$ cat src/rtl/dds_pkg.sv
// rtl/dds_pkg.sv - shared types and constants for the DDS sweep path
package dds_pkg;

   typedef enum logic {
      IDLE  = 1'b0,
      DWELL = 1'b1
   } sweep_state_e;

   localparam int SWEEP_STEP_MIN = 1;

endpackage

$ cat src/rtl/dds_sweep_ctrl.sv
// rtl/dds_sweep_ctrl.sv - linear phase-increment sweep generator feeding the DDS
// Single FSM with dwell counter and a clamping step adder; every output is registered.
module dds_sweep_ctrl
   import dds_pkg::*;
#(
   parameter int PHASE_WIDTH = 16,
   parameter int DWELL_WIDTH = 16
) (
   input  logic                   clk_i,
   input  logic                   rst_i,
   input  logic                   start_i,
   input  logic                   stop_i,
   input  logic                   cont_i,
   input  logic [PHASE_WIDTH-1:0] start_inc_i,
   input  logic [PHASE_WIDTH-1:0] end_inc_i,
   input  logic [PHASE_WIDTH-1:0] step_i,
   input  logic [DWELL_WIDTH-1:0] dwell_i,
   output logic [PHASE_WIDTH-1:0] phase_inc_o,
   output logic                   step_stb_o,
   output logic                   busy_o,
   output logic                   done_o
);

   sweep_state_e           state_q, state_d;
   logic [PHASE_WIDTH-1:0] start_q, end_q, step_q;
   logic [DWELL_WIDTH-1:0] dwell_q, cnt_q, cnt_d;
   logic                   cont_q, up_q;
   logic [PHASE_WIDTH-1:0] phase_d, next_val;
   logic                   stb_d, done_d, load_cfg;
   logic [PHASE_WIDTH:0]   sum, diff;

   // One extra bit exposes both overflow above 2^W-1 and borrow below 0.
   always_comb begin
      sum  = {1'b0, phase_inc_o} + {1'b0, step_q};
      diff = {1'b0, phase_inc_o} - {1'b0, step_q};
      if (up_q) begin
         next_val = (sum > {1'b0, end_q}) ? end_q : sum[PHASE_WIDTH-1:0];
      end else begin
         next_val = (diff[PHASE_WIDTH] || (diff[PHASE_WIDTH-1:0] < end_q))
                    ? end_q : diff[PHASE_WIDTH-1:0];
      end
   end

   always_comb begin
      state_d  = state_q;
      phase_d  = phase_inc_o;
      cnt_d    = cnt_q;
      stb_d    = 1'b0;
      done_d   = 1'b0;
      load_cfg = 1'b0;
      case (state_q)
         IDLE: begin
            if (start_i) begin
               load_cfg = 1'b1;
               phase_d  = start_inc_i;
               cnt_d    = dwell_i;
               stb_d    = 1'b1;
               state_d  = DWELL;
            end
         end
         DWELL: begin
            if (stop_i) begin
               state_d = IDLE;
               phase_d = '0;
            end else if (cnt_q != '0) begin
               cnt_d = cnt_q - DWELL_WIDTH'(1);
            end else if (phase_inc_o == end_q) begin
               if (cont_q) begin
                  phase_d = start_q;
                  stb_d   = 1'b1;
                  cnt_d   = dwell_q;
               end else begin
                  state_d = IDLE;
                  done_d  = 1'b1;
               end
            end else begin
               phase_d = next_val;
               stb_d   = 1'b1;
               cnt_d   = dwell_q;
            end
         end
         default: state_d = IDLE;
      endcase
   end

   always_ff @(posedge clk_i) begin
      if (rst_i) begin
         state_q     <= IDLE;
         phase_inc_o <= '0;
         step_stb_o  <= 1'b0;
         done_o      <= 1'b0;
         cnt_q       <= '0;
         start_q     <= '0;
         end_q       <= '0;
         step_q      <= '0;
         dwell_q     <= '0;
         cont_q      <= 1'b0;
         up_q        <= 1'b0;
      end else begin
         state_q     <= state_d;
         phase_inc_o <= phase_d;
         step_stb_o  <= stb_d;
         done_o      <= done_d;
         cnt_q       <= cnt_d;
         if (load_cfg) begin
            start_q <= start_inc_i;
            end_q   <= end_inc_i;
            step_q  <= (step_i == '0) ? PHASE_WIDTH'(SWEEP_STEP_MIN) : step_i;
            dwell_q <= dwell_i;
            cont_q  <= cont_i;
            up_q    <= (end_inc_i >= start_inc_i);
         end
      end
   end

   assign busy_o = (state_q == DWELL);

endmodule
$ cat config.mk
export PLATFORM = asap7
export DESIGN_NAME = dds_sweep_ctrl
export DESIGN_NICKNAME = d
export VERILOG_FILES = /design/src/rtl/dds_pkg.sv /design/src/rtl/dds_sweep_ctrl.sv
export SDC_FILE = /design/constraint.sdc
export NUM_CORES = 1
export LEC_CHECK = 0
export BUFFER_PORTS_ARGS = -buffer_cell BUFx2_ASAP7_75t_R
export CORE_MARGIN = 1.5
export CORE_UTILIZATION = 55
export CORNER = TC
export CTS_BUF_LIST = BUFx8_ASAP7_75t_R
export CTS_CLUSTER_SIZE = 10
export DETAILED_ROUTE_END_ITERATION = 8
export HOLD_SLACK_MARGIN = 2.0
export PLACE_DENSITY = 0.77
export SLEW_MARGIN = 20
export SYNTH_ARGS = -nofsm -noshare
export SYNTH_HDL_FRONTEND = slang
export SYNTH_SLANG_ARGS = --single-unit
$ cat constraint.sdc
# times in ps, capacitances in fF
create_clock -name clk_i -period 800 [get_ports clk_i]
set_clock_uncertainty 15 [all_clocks]
set_input_delay 120 -clock clk_i [delete_from_list [all_inputs] [get_ports clk_i]]
set_output_delay 120 -clock clk_i [all_outputs]
set_load 0.5 [all_outputs]
**Word level (Yosys, flattened, before mapping)**

Cells that the tools add are included.

- Input bits: 69
- Output and inout bits: 19
- Logic and storage cells: 58
- Register bits: 101

- Reductions and logical operators: 6
- Muxes and demuxes: 27
- Bitwise logic cells: 2
- Order comparisons: 3
- Equality and inequality tests: 6
- $add $sub $neg: 3

Operator list:

| kind | count |
|---|---|
| 16-bit two-way mux | 14 |
| 16-bit case mux with 2 select lines | 2 |
| 16-bit by 16-bit adder with 17-bit output | 1 |
| 17-bit by 16-bit > comparator with 1-bit output | 1 |
| 16-bit by 16-bit subtractor with 17-bit output | 1 |
| 16-bit == test | 1 |
| 16-bit >= comparator | 1 |
| 16-bit zero test | 1 |
| 16-bit < comparator | 1 |
| 16-bit nonzero test | 1 |
| 16-bit by 1-bit subtractor with 16-bit output, second input constant | 1 |
| 1-bit two-way mux | 9 |
| 4-bit != test, second input constant | 2 |
| 3-bit AND reduction | 2 |
| 5-bit OR reduction | 1 |
| 2-bit != test, second input constant | 2 |
| 1-bit case mux with 2 select lines | 2 |
| 3-bit != test, second input constant | 1 |
| 1-bit inverter | 2 |
| 1-bit logical OR | 1 |

**Longest topological paths before layout**

Gate-level depths: netlist (run 1).

- Word-level depth: 9
- Mapped depth: 17

**Least setup slack after synthesis (run 1)**

Ideal clock, no wire load.

- Path kind: register to register
- From: register phase_inc_o[1]
- To: register phase_inc_o[12]
- Required time: 763.7 ps
- Cell stages (with the launch flop): 17
- Path slack: 204.9 ps
- Data arrival time: 558.7 ps
- Setup time: 21.3 ps
- Path buffers: 2
- Cells stage by stage: DFFHQNx1 > INVx1 > FAx1 > MAJx2 > MAJx2 > OR4x1 > AO32x1 > XOR2x2 > XNOR2x2 > AND4x1 > OA211x2 > BUFx6f > OAI21x1 > BUFx6f > AOI211x1 > OA211x2 > OAI22x1

- Longest elaborated chain between the ends: 9
- Elaborated cells on any way between the ends: 15
- Classes of those cells: 2 x add/sub; 2 x order compare; 2 x eq/ne; 7 x mux; 2 x reduce/logical

Ends and longest elaborated chain:

| what | RTL line | text |
|---|---|---|
| start, declared | dds_sweep_ctrl.sv:18 | `output logic [PHASE_WIDTH-1:0] phase_inc_o,` |
| start signal, assigned | dds_sweep_ctrl.sv:101 | `phase_inc_o <= phase_d;` |
| 16-bit by 16-bit subtractor with 17-bit output | dds_sweep_ctrl.sv:35 | `diff = {1'b0, phase_inc_o} - {1'b0, step_q};` |
| 16-bit < comparator | dds_sweep_ctrl.sv:39 | `next_val = (diff[PHASE_WIDTH] \|\| (diff[PHASE_WIDTH-1:0] < end_q))` |
| 1-bit logical OR | dds_sweep_ctrl.sv:39 |  |
| 16-bit two-way mux | dds_sweep_ctrl.sv:40 | `? end_q : diff[PHASE_WIDTH-1:0];` |
| 16-bit two-way mux | dds_sweep_ctrl.sv:36 | `if (up_q) begin` |
| 16-bit two-way mux | dds_sweep_ctrl.sv:67 | `end else if (phase_inc_o == end_q) begin` |
| 16-bit two-way mux | dds_sweep_ctrl.sv:65 | `end else if (cnt_q != '0) begin` |
| 16-bit two-way mux | dds_sweep_ctrl.sv:62 | `if (stop_i) begin` |
| 16-bit case mux with 2 select lines | dds_sweep_ctrl.sv:51 | `case (state_q)` |

Parallel ways exist; a longest one is shown, timed or not. The select of a mux whose other input is x is not followed.
A chain may end at the register's enable or synchronous reset.

**Final worst setup path (run 1)**

- From: register phase_inc_o[1]
- To: register phase_inc_o[10]

Same word-level chain as after synthesis.

==> results of run 1 <==
## power by group
group          leakage [nW]  switching, mW  internal [mW]
clock                  3.21         0.0616         0.0478
combinational          81.3          0.148          0.156
sequential             22.9         0.0243          0.167
## cells in the mapped netlist, drive strengths merged
master,instances,area (sq um)
AND3,34,2.97
AND4,23,2.38
AOI221,8,1.63
AO31,2,0.467
AO21,49,4.30
OA222,3,0.525
NAND3,3,0.481
NOR2,13,1.14
OR5,3,0.350
OR3,13,1.14
NOR3,4,0.642
AOI211,18,3.15
AO22,18,2.36
FA,2,0.408
XOR2,30,4.81
AO32,16,1.87
NAND2,97,8.49
AO221,15,2.19
OA221,1,0.233
OA22,10,1.46
XNOR2,47,7.60
OR2,54,4.72
INV,94,4.11
AND5,6,0.875
AO211,8,1.87
DFFHQN,101,29.5
OA21,21,2.14
AOI22,4,0.583
OA31,3,0.656
BUF,83,6.60
OR4,21,2.14
OA211,121,14.1
AO222,1,0.175
AND2,41,3.59
OAI22,5,0.729
AOI21,19,2.22
OAI21,14,1.63
MAJ,23,3.02
## tightest hold or removal path: stages, from the launching register on
cell and delay, ps:
DFFHQNx1 54, AO21x1 21, AOI21x1 9
## per-stage QoR
stage | power (mW) | hold WS [ps]
floorplan | 0.466 | 49.1
global placement | 0.494 | 50.8
detailed placement | 0.495 | 52.8
CTS | 0.600 | 53.1
global route | 0.621 | 57.0
finish | 0.604 | 53.7
## layout make-up
class                           count  area [sq um]  area share [%]
Clock buffer                       10          1.75            1.31
Sequential cell                   101          29.5            22.0
Clock inverter                      6          1.04           0.772
Multi-Input combinational cell    750          87.0            64.9
Timing Repair Buffer               95          7.45            5.56
Tap cell                          110          3.21            2.39
Inverter                           94          4.13            3.08
## per-layer routing
metal / GRT usage, % / vias up / share of wire [%]
M1: - / 3753 / -
M2: 25.1 / 5435 / 38
M3: 20.1 / 729 / 47
M4: 2.60 / 105 / 11
M5: 2.79 / 0 / 3.5
M6: 0 / 0 / 0
M7: 0 / - / 0
## flip-flops by register name, summed over array words and instances (netlist names)
signal / cells
start_q: 16
up_q: 1
cont_q: 1
dwell_q: 16
end_q: 16
cnt_q: 16
step_q: 16
step_stb_o: 1
done_o: 1
busy_o: 1
phase_inc_o: 16
## cells in the final DEF, fill, tap and decap left out, types with 4 or more instances in the layout
cell type / synthesis / final
AO22x1: 18 / 18
NAND2x1: 97 / 97
OA211x2: 121 / 121
OR3x1: 13 / 13
BUFx2: 69 / 87
OA22x2: 10 / 10
OAI22x1: 5 / 5
DFFHQNx1: 101 / 101
OAI21x1: 14 / 14
AO21x1: 48 / 48
OR2x2: 54 / 54
MAJx2: 23 / 23
NOR3x1: 4 / 4
BUFx8: 0 / 10
AO32x1: 16 / 16
AND5x1: 5 / 5
XNOR2x1: 4 / 4
INVx1: 94 / 93
AND3x1: 34 / 34
BUFx3: 7 / 6
AO211x2: 8 / 8
AND4x1: 21 / 21
AOI22x1: 4 / 4
AND2x2: 41 / 41
AOI221x1: 8 / 8
XOR2x2: 30 / 30
XNOR2x2: 43 / 43
NOR2x1: 13 / 13
AOI21x1: 19 / 19
OA21x2: 21 / 21
AOI211x1: 18 / 18
OR4x1: 21 / 21
AO221x1: 15 / 15
## worst paths after layout
path / start / end / slack [ps] / cells past startpoint
max reg2reg: phase_inc_o[1]$_SDFFE_PP0P_ / phase_inc_o[10]$_SDFFE_PP0P_ / 123 / 14
max: phase_inc_o[1]$_SDFFE_PP0P_ / phase_inc_o[10]$_SDFFE_PP0P_ / 123 / 14
min: start_q[8]$_SDFFE_PP0P_ / start_q[8]$_SDFFE_PP0P_ / 54 / 2
min reg2reg: start_q[8]$_SDFFE_PP0P_ / start_q[8]$_SDFFE_PP0P_ / 54 / 2
## cells by family (layout without fill, tap and decap cells)
family,count (synthesis),in the layout,synth area share [%]
AOI/OAI and AO/OA,336,336,33.2
and+or+nand+nor,312,312,22.7
buffers and inverters,177,205,8.42
DFF,101,101,23.2
xor gates and xnor gates,77,77,9.75
adders and majority gates,25,25,2.69
==> reports/qor.txt, run 1 <==
Worst-path fanout max - 17
Min-Delay Path Class - reg -> reg
Kind of critical path - reg -> reg
Initial core utilization - 56.5%
Final net count - 1122
Peak supply drop - 1580 uV
Post-DP Area - 131 sq um
Share of cells above drive strength 1 - 45.2%
Die Area - 332 sq um
Leakage power - 107 nW
M2 wire length - 1120 um
Dpl cells - 1148
Slew headroom - 22.4%
CTS tree - done
Cells along the critical path - INVx1, FAx1, MAJx2, MAJx2, OA211x2, OA21x2, OR4x1, OA22x2, AO32x1, AO221x1, OAI21x1, AOI211x1, OR4x1, AO32x1
DR DRC count - 0
Clk slew on worst S/H paths - 22 ps
Port bufs - 87
Gpl congestion - 0.611
# diodes - 0
Slowest CP cell - OAI21x1
CTS Buffer Depth - 2
Boundary pin count - 88
Cts repair resizes - 0
Status - complete, no violations
Pwr/cell area - 4510 mW/mm^2
Fin cells - 1166
Core Rows - 55
Gr usage total - 10.4%
Post-CTS Setup Bufs - 0
Largest net degree at the start of global routing - 83
TritonCTS Buffers - 9
DR vias/cell - 8.60
RSZ-0062 raised after global routing - false
Number of global-route vias before repair - 8683
CP required - 837 ps
DRT Pass-1 Iters - 4
Unique masters post-synth - 45
Sequential fraction of the synthesis area - 23.2%
Post-route minimum period - 677 ps
Maximum operating frequency - 1480 MHz
First-pass GRT wire length - 4460 um
Cell Area, Synth - 127 sq um
Clk Tree Root Cell - BUFx8
First DRT Iteration DRCs - 310
Worst path top cell family by delay - compound AO/OA/AOI/OAI gates
Die Y - 18.2 um
M3 WL - 1370 um
P&R area growth vs syn - 5.39%
Slowest stage delay, CP - 84 ps
Width of the die - 18.2 um
CP bufs+invs - 1
Setup TNS - 0 ps
Count of final setup violators - 0
WP data arrival - 713 ps
Fin. Hold Viols - 0
Post-route ant nets - 0
Finished Core Util - 59.5%
M4 wire len - 314 um
Pre-CTS setup slack - 136 ps
Routed wire per std cell - 2.48 um
Yosys warnings - 1
CTS Hold Bufs - 0
Mapped Cells - 1028
Post-DP HPWL - 2130 um
Core box area - 225 sq um
Via count - 10000
CP endpoint kind - flip-flop
H-tree depth - 3
Avg Cell Area, Syn - 0.124 sq um
Total gr overflow - 0
Total of max-cap violations - 0
Synthesized Nets - 1099
Final instance area - 134 sq um
WL final - 2900 um
CP Launch Type - flip-flop
Clock Latency Late Sink - 59 ps
Clock sinks - 101
Final Cycle Share - 84.6%
Worst Tran Pin Value - 248 ps
Fill cell count - 1205
Setup ws final - 123 ps
Final count of pins violating max slew - 0
#FFs+latches synth - 101
Note: power is estimated with default switching activity, not from simulation.
==> run 2, diff against run 1 <==
--- a/config.mk
+++ b/config.mk
@@ -13,7 +13,7 @@
 export CTS_CLUSTER_SIZE = 10
 export DETAILED_ROUTE_END_ITERATION = 8
 export HOLD_SLACK_MARGIN = 2.0
-export PLACE_DENSITY = 0.77
+export PLACE_DENSITY = 0.8
 export SLEW_MARGIN = 20
 export SYNTH_ARGS = -nofsm -noshare
 export SYNTH_HDL_FRONTEND = slang
==> constraint.sdc (replaced) <==
# times in ps, capacitances in fF
create_clock -name clk_i -period 560 [get_ports clk_i]
set_clock_uncertainty 15 [all_clocks]
set_input_delay 84 -clock clk_i [delete_from_list [all_inputs] [get_ports clk_i]]
set_output_delay 84 -clock clk_i [all_outputs]
set_load 0.5 [all_outputs]
==> reports/qor.txt, run 2 (synthesized netlist as in run 1, its figures left out) <==
Routed wire per std cell - 2.48 um
P&R area growth vs syn - 10.9%
Boundary pin count - 88
Final Cycle Share - 100%
Clock Latency Late Sink - 59 ps
Setup TNS - -4.85 ps
Failing checks - negative setup slack
Total of max-cap violations - 0
Busiest grt layer - M2
Most common cell after layout, fill and taps aside - OA211x2
Post-route minimum period - 562 ps
Fin. Hold Viols - 0
First DRT Iteration DRCs - 269
Final net count - 1192
Kind of critical path - reg -> reg
Leakage power - 119 nW
Final count of pins violating max slew - 0
GR M2 Demand/Resource - 25.5%
Multi-input gate area in the final layout - 87.5 sq um
Gpl congestion - 0.624
Post-DP HPWL - 2300 um
CP endpoint kind - flip-flop
Gr usage total - 10.9%
Most frequent cells in the layout - 121 x OA211x2, 101 x DFFHQNx1, 95 x NAND2x1, 91 x INVx1, 87 x BUFx2
DR DRC count - 0
Clock sinks - 101
DRT Pass-1 Iters - 4
Dpl cells - 1208
Worst Tran Pin Value - 194 ps
WL final - 3060 um
Pre-CTS setup slack - -0.188 ps
Worst-path fanout max - 17
Worst Hold Slack - 37.3 ps
H-tree depth - 3
Count of final setup violators - 5
Pwr/cell area - 6510 mW/mm^2
Die Y - 18.2 um
# diodes - 0
RSZ-0062 raised after global routing - true
Port bufs - 87
Maximum operating frequency - 1780 MHz
Hold EP - start_q[5]$_SDFFE_PP0P_
DR vias/cell - 8.40
Total gr overflow - 0
Flop2flop setup slack - -2 ps
R2r endpoint - phase_inc_o[6]$_SDFFE_PP0P_
Core Rows - 55
WP data arrival - 600 ps
Clk slew on worst S/H paths - 21 ps
Worst r2r src - phase_inc_o[0]$_SDFFE_PP0P_
Slew headroom - 39.5%
Grt M3 use - 22.1%
FF/Latch Area - 29.5 sq um
Finished Core Util - 62.6%
CTS Hold Bufs - 0
Share of cells above drive strength 1 - 49.4%
First-pass GRT wire length - 4650 um
Fill cell count - 1216
Core box area - 225 sq um
CTS tree - done
Post-route ant nets - 0
GR M4 Demand/Resource - 2.24%
CP Launch Type - flip-flop
Clk Tree Root Cell - BUFx8
Largest net degree at the start of global routing - 83
Fin cells - 1236
Via count - 10400
Number of global-route vias before repair - 9095
Min-Delay Path Class - in -> reg
Hold Startpoint - start_inc_i[5]
Die Area - 332 sq um
Setup ws final - -2.33 ps
CTS Buffer Depth - 2
TritonCTS Buffers - 9
R2R cell count - 15
Status - finished, violations left
WHS Path Cells - 2
Width of the die - 18.2 um
CP required - 598 ps
Peak supply drop - 2390 uV
Initial core utilization - 56.5%
[run 2: changes by cell type in the layout (fill, tap and decap cells not counted), sizes merged]
cell	previous run	this run
BUF	105	175
[run 2: worst max path at each step]
stage	startpoint	end	slack (ps)	cells after the start
3_5_place_dp	step_q[0]$_SDFFE_PP0P_	phase_inc_o[0]$_SDFFE_PP0P_	-0.2	15
5_1_grt	phase_inc_o[0]$_SDFFE_PP0P_	phase_inc_o[6]$_SDFFE_PP0P_	-15	15
4_1_cts	step_q[0]$_SDFFE_PP0P_	phase_inc_o[13]$_SDFFE_PP0P_	0.3	15
3_3_place_gp	step_q[0]$_SDFFE_PP0P_	phase_inc_o[0]$_SDFFE_PP0P_	7	15
2_1_floorplan	phase_inc_o[1]$_SDFFE_PP0P_	phase_inc_o[12]$_SDFFE_PP0P_	-19	16
6_report	phase_inc_o[0]$_SDFFE_PP0P_	phase_inc_o[6]$_SDFFE_PP0P_	-2	15
[run 2: power breakdown]
group	leakage, nW	internal [mW]	total (mW)	switching (mW)
logic	92.5	0.262	0.496	0.234
clock network	3.21	0.0682	0.156	0.0880
registers	22.9	0.238	0.266	0.0276
[run 2: through the flow]
step,cell area (sq um),total power [mW]
6_report,141,0.918
5_1_grt,141,0.940
4_1_cts,139,0.897
3_5_place_dp,136,0.747
3_3_place_gp,136,0.744
2_1_floorplan,127,0.667
[run 2: final cells by class]
| type | count | area share (%) |
|---|---|---|
| multi-input combinational | 750 | 62.0 |
| sequential | 101 | 20.9 |
| timing repair buffer | 165 | 9.91 |
| inverter | 94 | 2.95 |
| tap | 110 | 2.27 |
| clock buffer | 10 | 1.24 |
| clock inverter | 6 | 0.734 |
[run 2: routing by layer]
metal	wire length, um	vias to the layer above
M3	1490	758
M5	108	0
M2	1120	5642
M6	0	0
M1	-	3894
M4	342	93
M7	0	-
[run 2: timing repair]
action / 4_1_cts / 5_1_grt
setup endpoints to repair: 3 / 14
pin swaps: 2 / 10
gates resized for setup: 0 / 10
setup buffers: 3 / 6
gates cloned: 0 / 1
endpoints found under the hold margin: 0 / 0
[run 2: critical path: stages, from the launching register on]
cell and delay, ps:
DFFHQNx1 68, NOR2x2 18, FAx1 23, MAJx2 33, MAJx2 31, OR4x1 41
AO32x1 33, XOR2x2 36, XNOR2x2 35, AND4x2 25, OA211x2 51, OAI21x1 20
BUFx6f 27, AOI221x1 21, OR4x1 41, AO32x1 30
==> run 3, diff against run 2 <==
--- a/config.mk
+++ b/config.mk
@@ -5,7 +5,7 @@
 export SDC_FILE = /design/constraint.sdc
 export NUM_CORES = 1
 export LEC_CHECK = 0
-export BUFFER_PORTS_ARGS = -buffer_cell BUFx2_ASAP7_75t_R
+export BUFFER_PORTS_ARGS = -buffer_cell BUFx3_ASAP7_75t_R
 export CORE_MARGIN = 1.5
 export CORE_UTILIZATION = 55
 export CORNER = TC
==> reports/qor.txt, run 3 (synthesized netlist as in run 1, its figures left out) <==
CTS Buffer Depth - 2
Fin. Hold Viols - 0
Pwr Total - 0.926 mW
CP Launch Point - phase_inc_o[0]$_SDFFE_PP0P_
Clock Latency Late Sink - 59 ps
Clock share of power - 15.8%
Post-DP HPWL - 2280 um
CTS Hold Bufs - 0
Cells along the critical path - BUFx3, NAND2x2, FAx1, INVx1, MAJx2, OA211x2, OR2x2, BUFx3, XOR2x2, OA211x2, AO21x1, AO211x2, BUFx3, BUFx6f, AO211x2, OA211x2, OR4x1, AO21x1
Post-route ant nets - 0
Worst r2r src - phase_inc_o[0]$_SDFFE_PP0P_
Flop2flop setup slack - -15 ps
Boundary pin count - 88
Multi-input gate area in the final layout - 87.5 sq um
DR DRC count - 0
Net Sw Frac - 37.3%
Slowest CP cell - DFFHQNx1
First DRT Iteration DRCs - 325
Fill cell count - 1198
FF/Latch Area - 29.5 sq um
CTS tree - done
Total gr overflow - 0
Width of the die - 18.2 um
Worst path top cell family by delay - compound AO/OA/AOI/OAI gates
Gr usage total - 10.8%
Setup ws final - -15.0 ps
Clk slew on worst S/H paths - 21 ps
Die Y - 18.2 um
CP endpoint kind - flip-flop
Setup TNS - -111 ps
Status - finished, violations left
Port bufs - 87
DRT Pass-1 Iters - 6
Share of cells above drive strength 1 - 49.8%
CP bufs+invs - 5
Core box area - 225 sq um
Routed wire per std cell - 2.46 um
Setup crit end - phase_inc_o[7]$_SDFFE_PP0P_
Worst-path fanout max - 4
R2r endpoint - phase_inc_o[7]$_SDFFE_PP0P_
Clock sinks - 101
Peak supply drop - 2270 uV
Kind of critical path - reg -> reg
Core Rows - 55
Stages on worst setup path - 18
Maximum operating frequency - 1740 MHz
WP data arrival - 614 ps
Final net count - 1207
Final count of pins violating max slew - 0
Count of final setup violators - 12
Finished Core Util - 63.6%
Slowest stage delay, CP - 72 ps
Post-route minimum period - 575 ps
Number of global-route vias before repair - 9155
Most frequent cells in the layout - 167 x BUFx3, 121 x OA211x2, 101 x DFFHQNx1, 96 x NAND2x1, 91 x INVx1
Sequential power share - 28.6%
Most common cell after layout, fill and taps aside - BUFx3
Total of max-cap violations - 0
CP required - 599 ps
Leakage power - 124 nW
First-pass GRT wire length - 4650 um
Comb pwr share - 55.6%
# diodes - 0
H-tree depth - 3
Initial core utilization - 56.5%
DR vias/cell - 8.34
Pwr/cell area - 6470 mW/mm^2
Failing checks - negative setup slack
Psw - 0.345 mW
Internal Power - 0.581 mW
R2R cell count - 18
Slew headroom - 40.4%
Die Area - 332 sq um
Worst Tran Pin Value - 191 ps
Pre-CTS setup slack - -4.75 ps
Largest net degree at the start of global routing - 98
Via count - 10400
Clk Tree Root Cell - BUFx8
TritonCTS Buffers - 9
Final Cycle Share - 103%
RSZ-0062 raised after global routing - true
P&R area growth vs syn - 12.6%
Gpl congestion - 0.610
Min-Delay Path Class - in -> reg
CP Launch Type - flip-flop
WL final - 3070 um
-- run 3: stage by stage --
stage          hold slack (ps)  cells  area, sq um
3_3_place_gp              51.7   1215          138
5_1_grt                   33.7   1249          143
4_1_cts                   33.8   1235          141
2_1_floorplan             49.1   1028          127
6_report                  33.4   1249          143
3_5_place_dp              51.2   1215          138
-- run 3: worst min-delay path by stage --
stage	from	to	slack, ps	depth (start not counted)
2_1_floorplan	start_q[8]$_SDFFE_PP0P_	start_q[8]$_SDFFE_PP0P_	49	2
3_3_place_gp	start_q[8]$_SDFFE_PP0P_	start_q[8]$_SDFFE_PP0P_	52	2
3_5_place_dp	start_q[8]$_SDFFE_PP0P_	start_q[8]$_SDFFE_PP0P_	51	2
4_1_cts	start_inc_i[8]	phase_inc_o[8]$_SDFFE_PP0P_	34	3
5_1_grt	start_inc_i[9]	start_q[9]$_SDFFE_PP0P_	34	2
6_report	start_inc_i[8]	phase_inc_o[8]$_SDFFE_PP0P_	33	3
-- run 3: routing by layer --
layer | track usage (%) | vias up | wire (um)
M1 | - | 3926 | -
M2 | 25.8 | 5599 | 1100
M3 | 21.9 | 809 | 1490
M4 | 2.28 | 83 | 383
M5 | 2.26 | 0 | 93
M6 | 0 | 0 | 0
M7 | 0 | - | 0
-- run 3: worst min-delay path, stage by stage --
cell     delay, ps
BUFx3           16
OAI21x1         12
OAI22x1          9
-- run 3: what timing repair did --
| action | in CTS | in global routing |
|---|---|---|
| pin swaps | 5 | 41 |
| setup buffers | 5 | 9 |
| gates resized for setup | 0 | 12 |
| endpoints found under the hold margin | 0 | 0 |
| setup endpoints to repair | 8 | 15 |
| cloned | 1 | 3 |
-- run 3: final cells by class --
cell class	instances	share of cell area, %
Clock inverter	4	0.438
Multi-Input combinational cell	751	61.1
Clock buffer	10	1.22
Inverter	94	2.90
Tap cell	110	2.24
Sequential cell	101	20.6
Timing Repair Buffer	179	11.6
-- run 3: power groups by stage --
stage	clock [mW]	combinational [mW]	sequential [mW]
floorplan	0	0.404	0.263
global placement	0	0.480	0.272
detailed placement	0	0.482	0.272
CTS	0.146	0.490	0.265
global route	0.151	0.531	0.266
finish	0.146	0.515	0.265
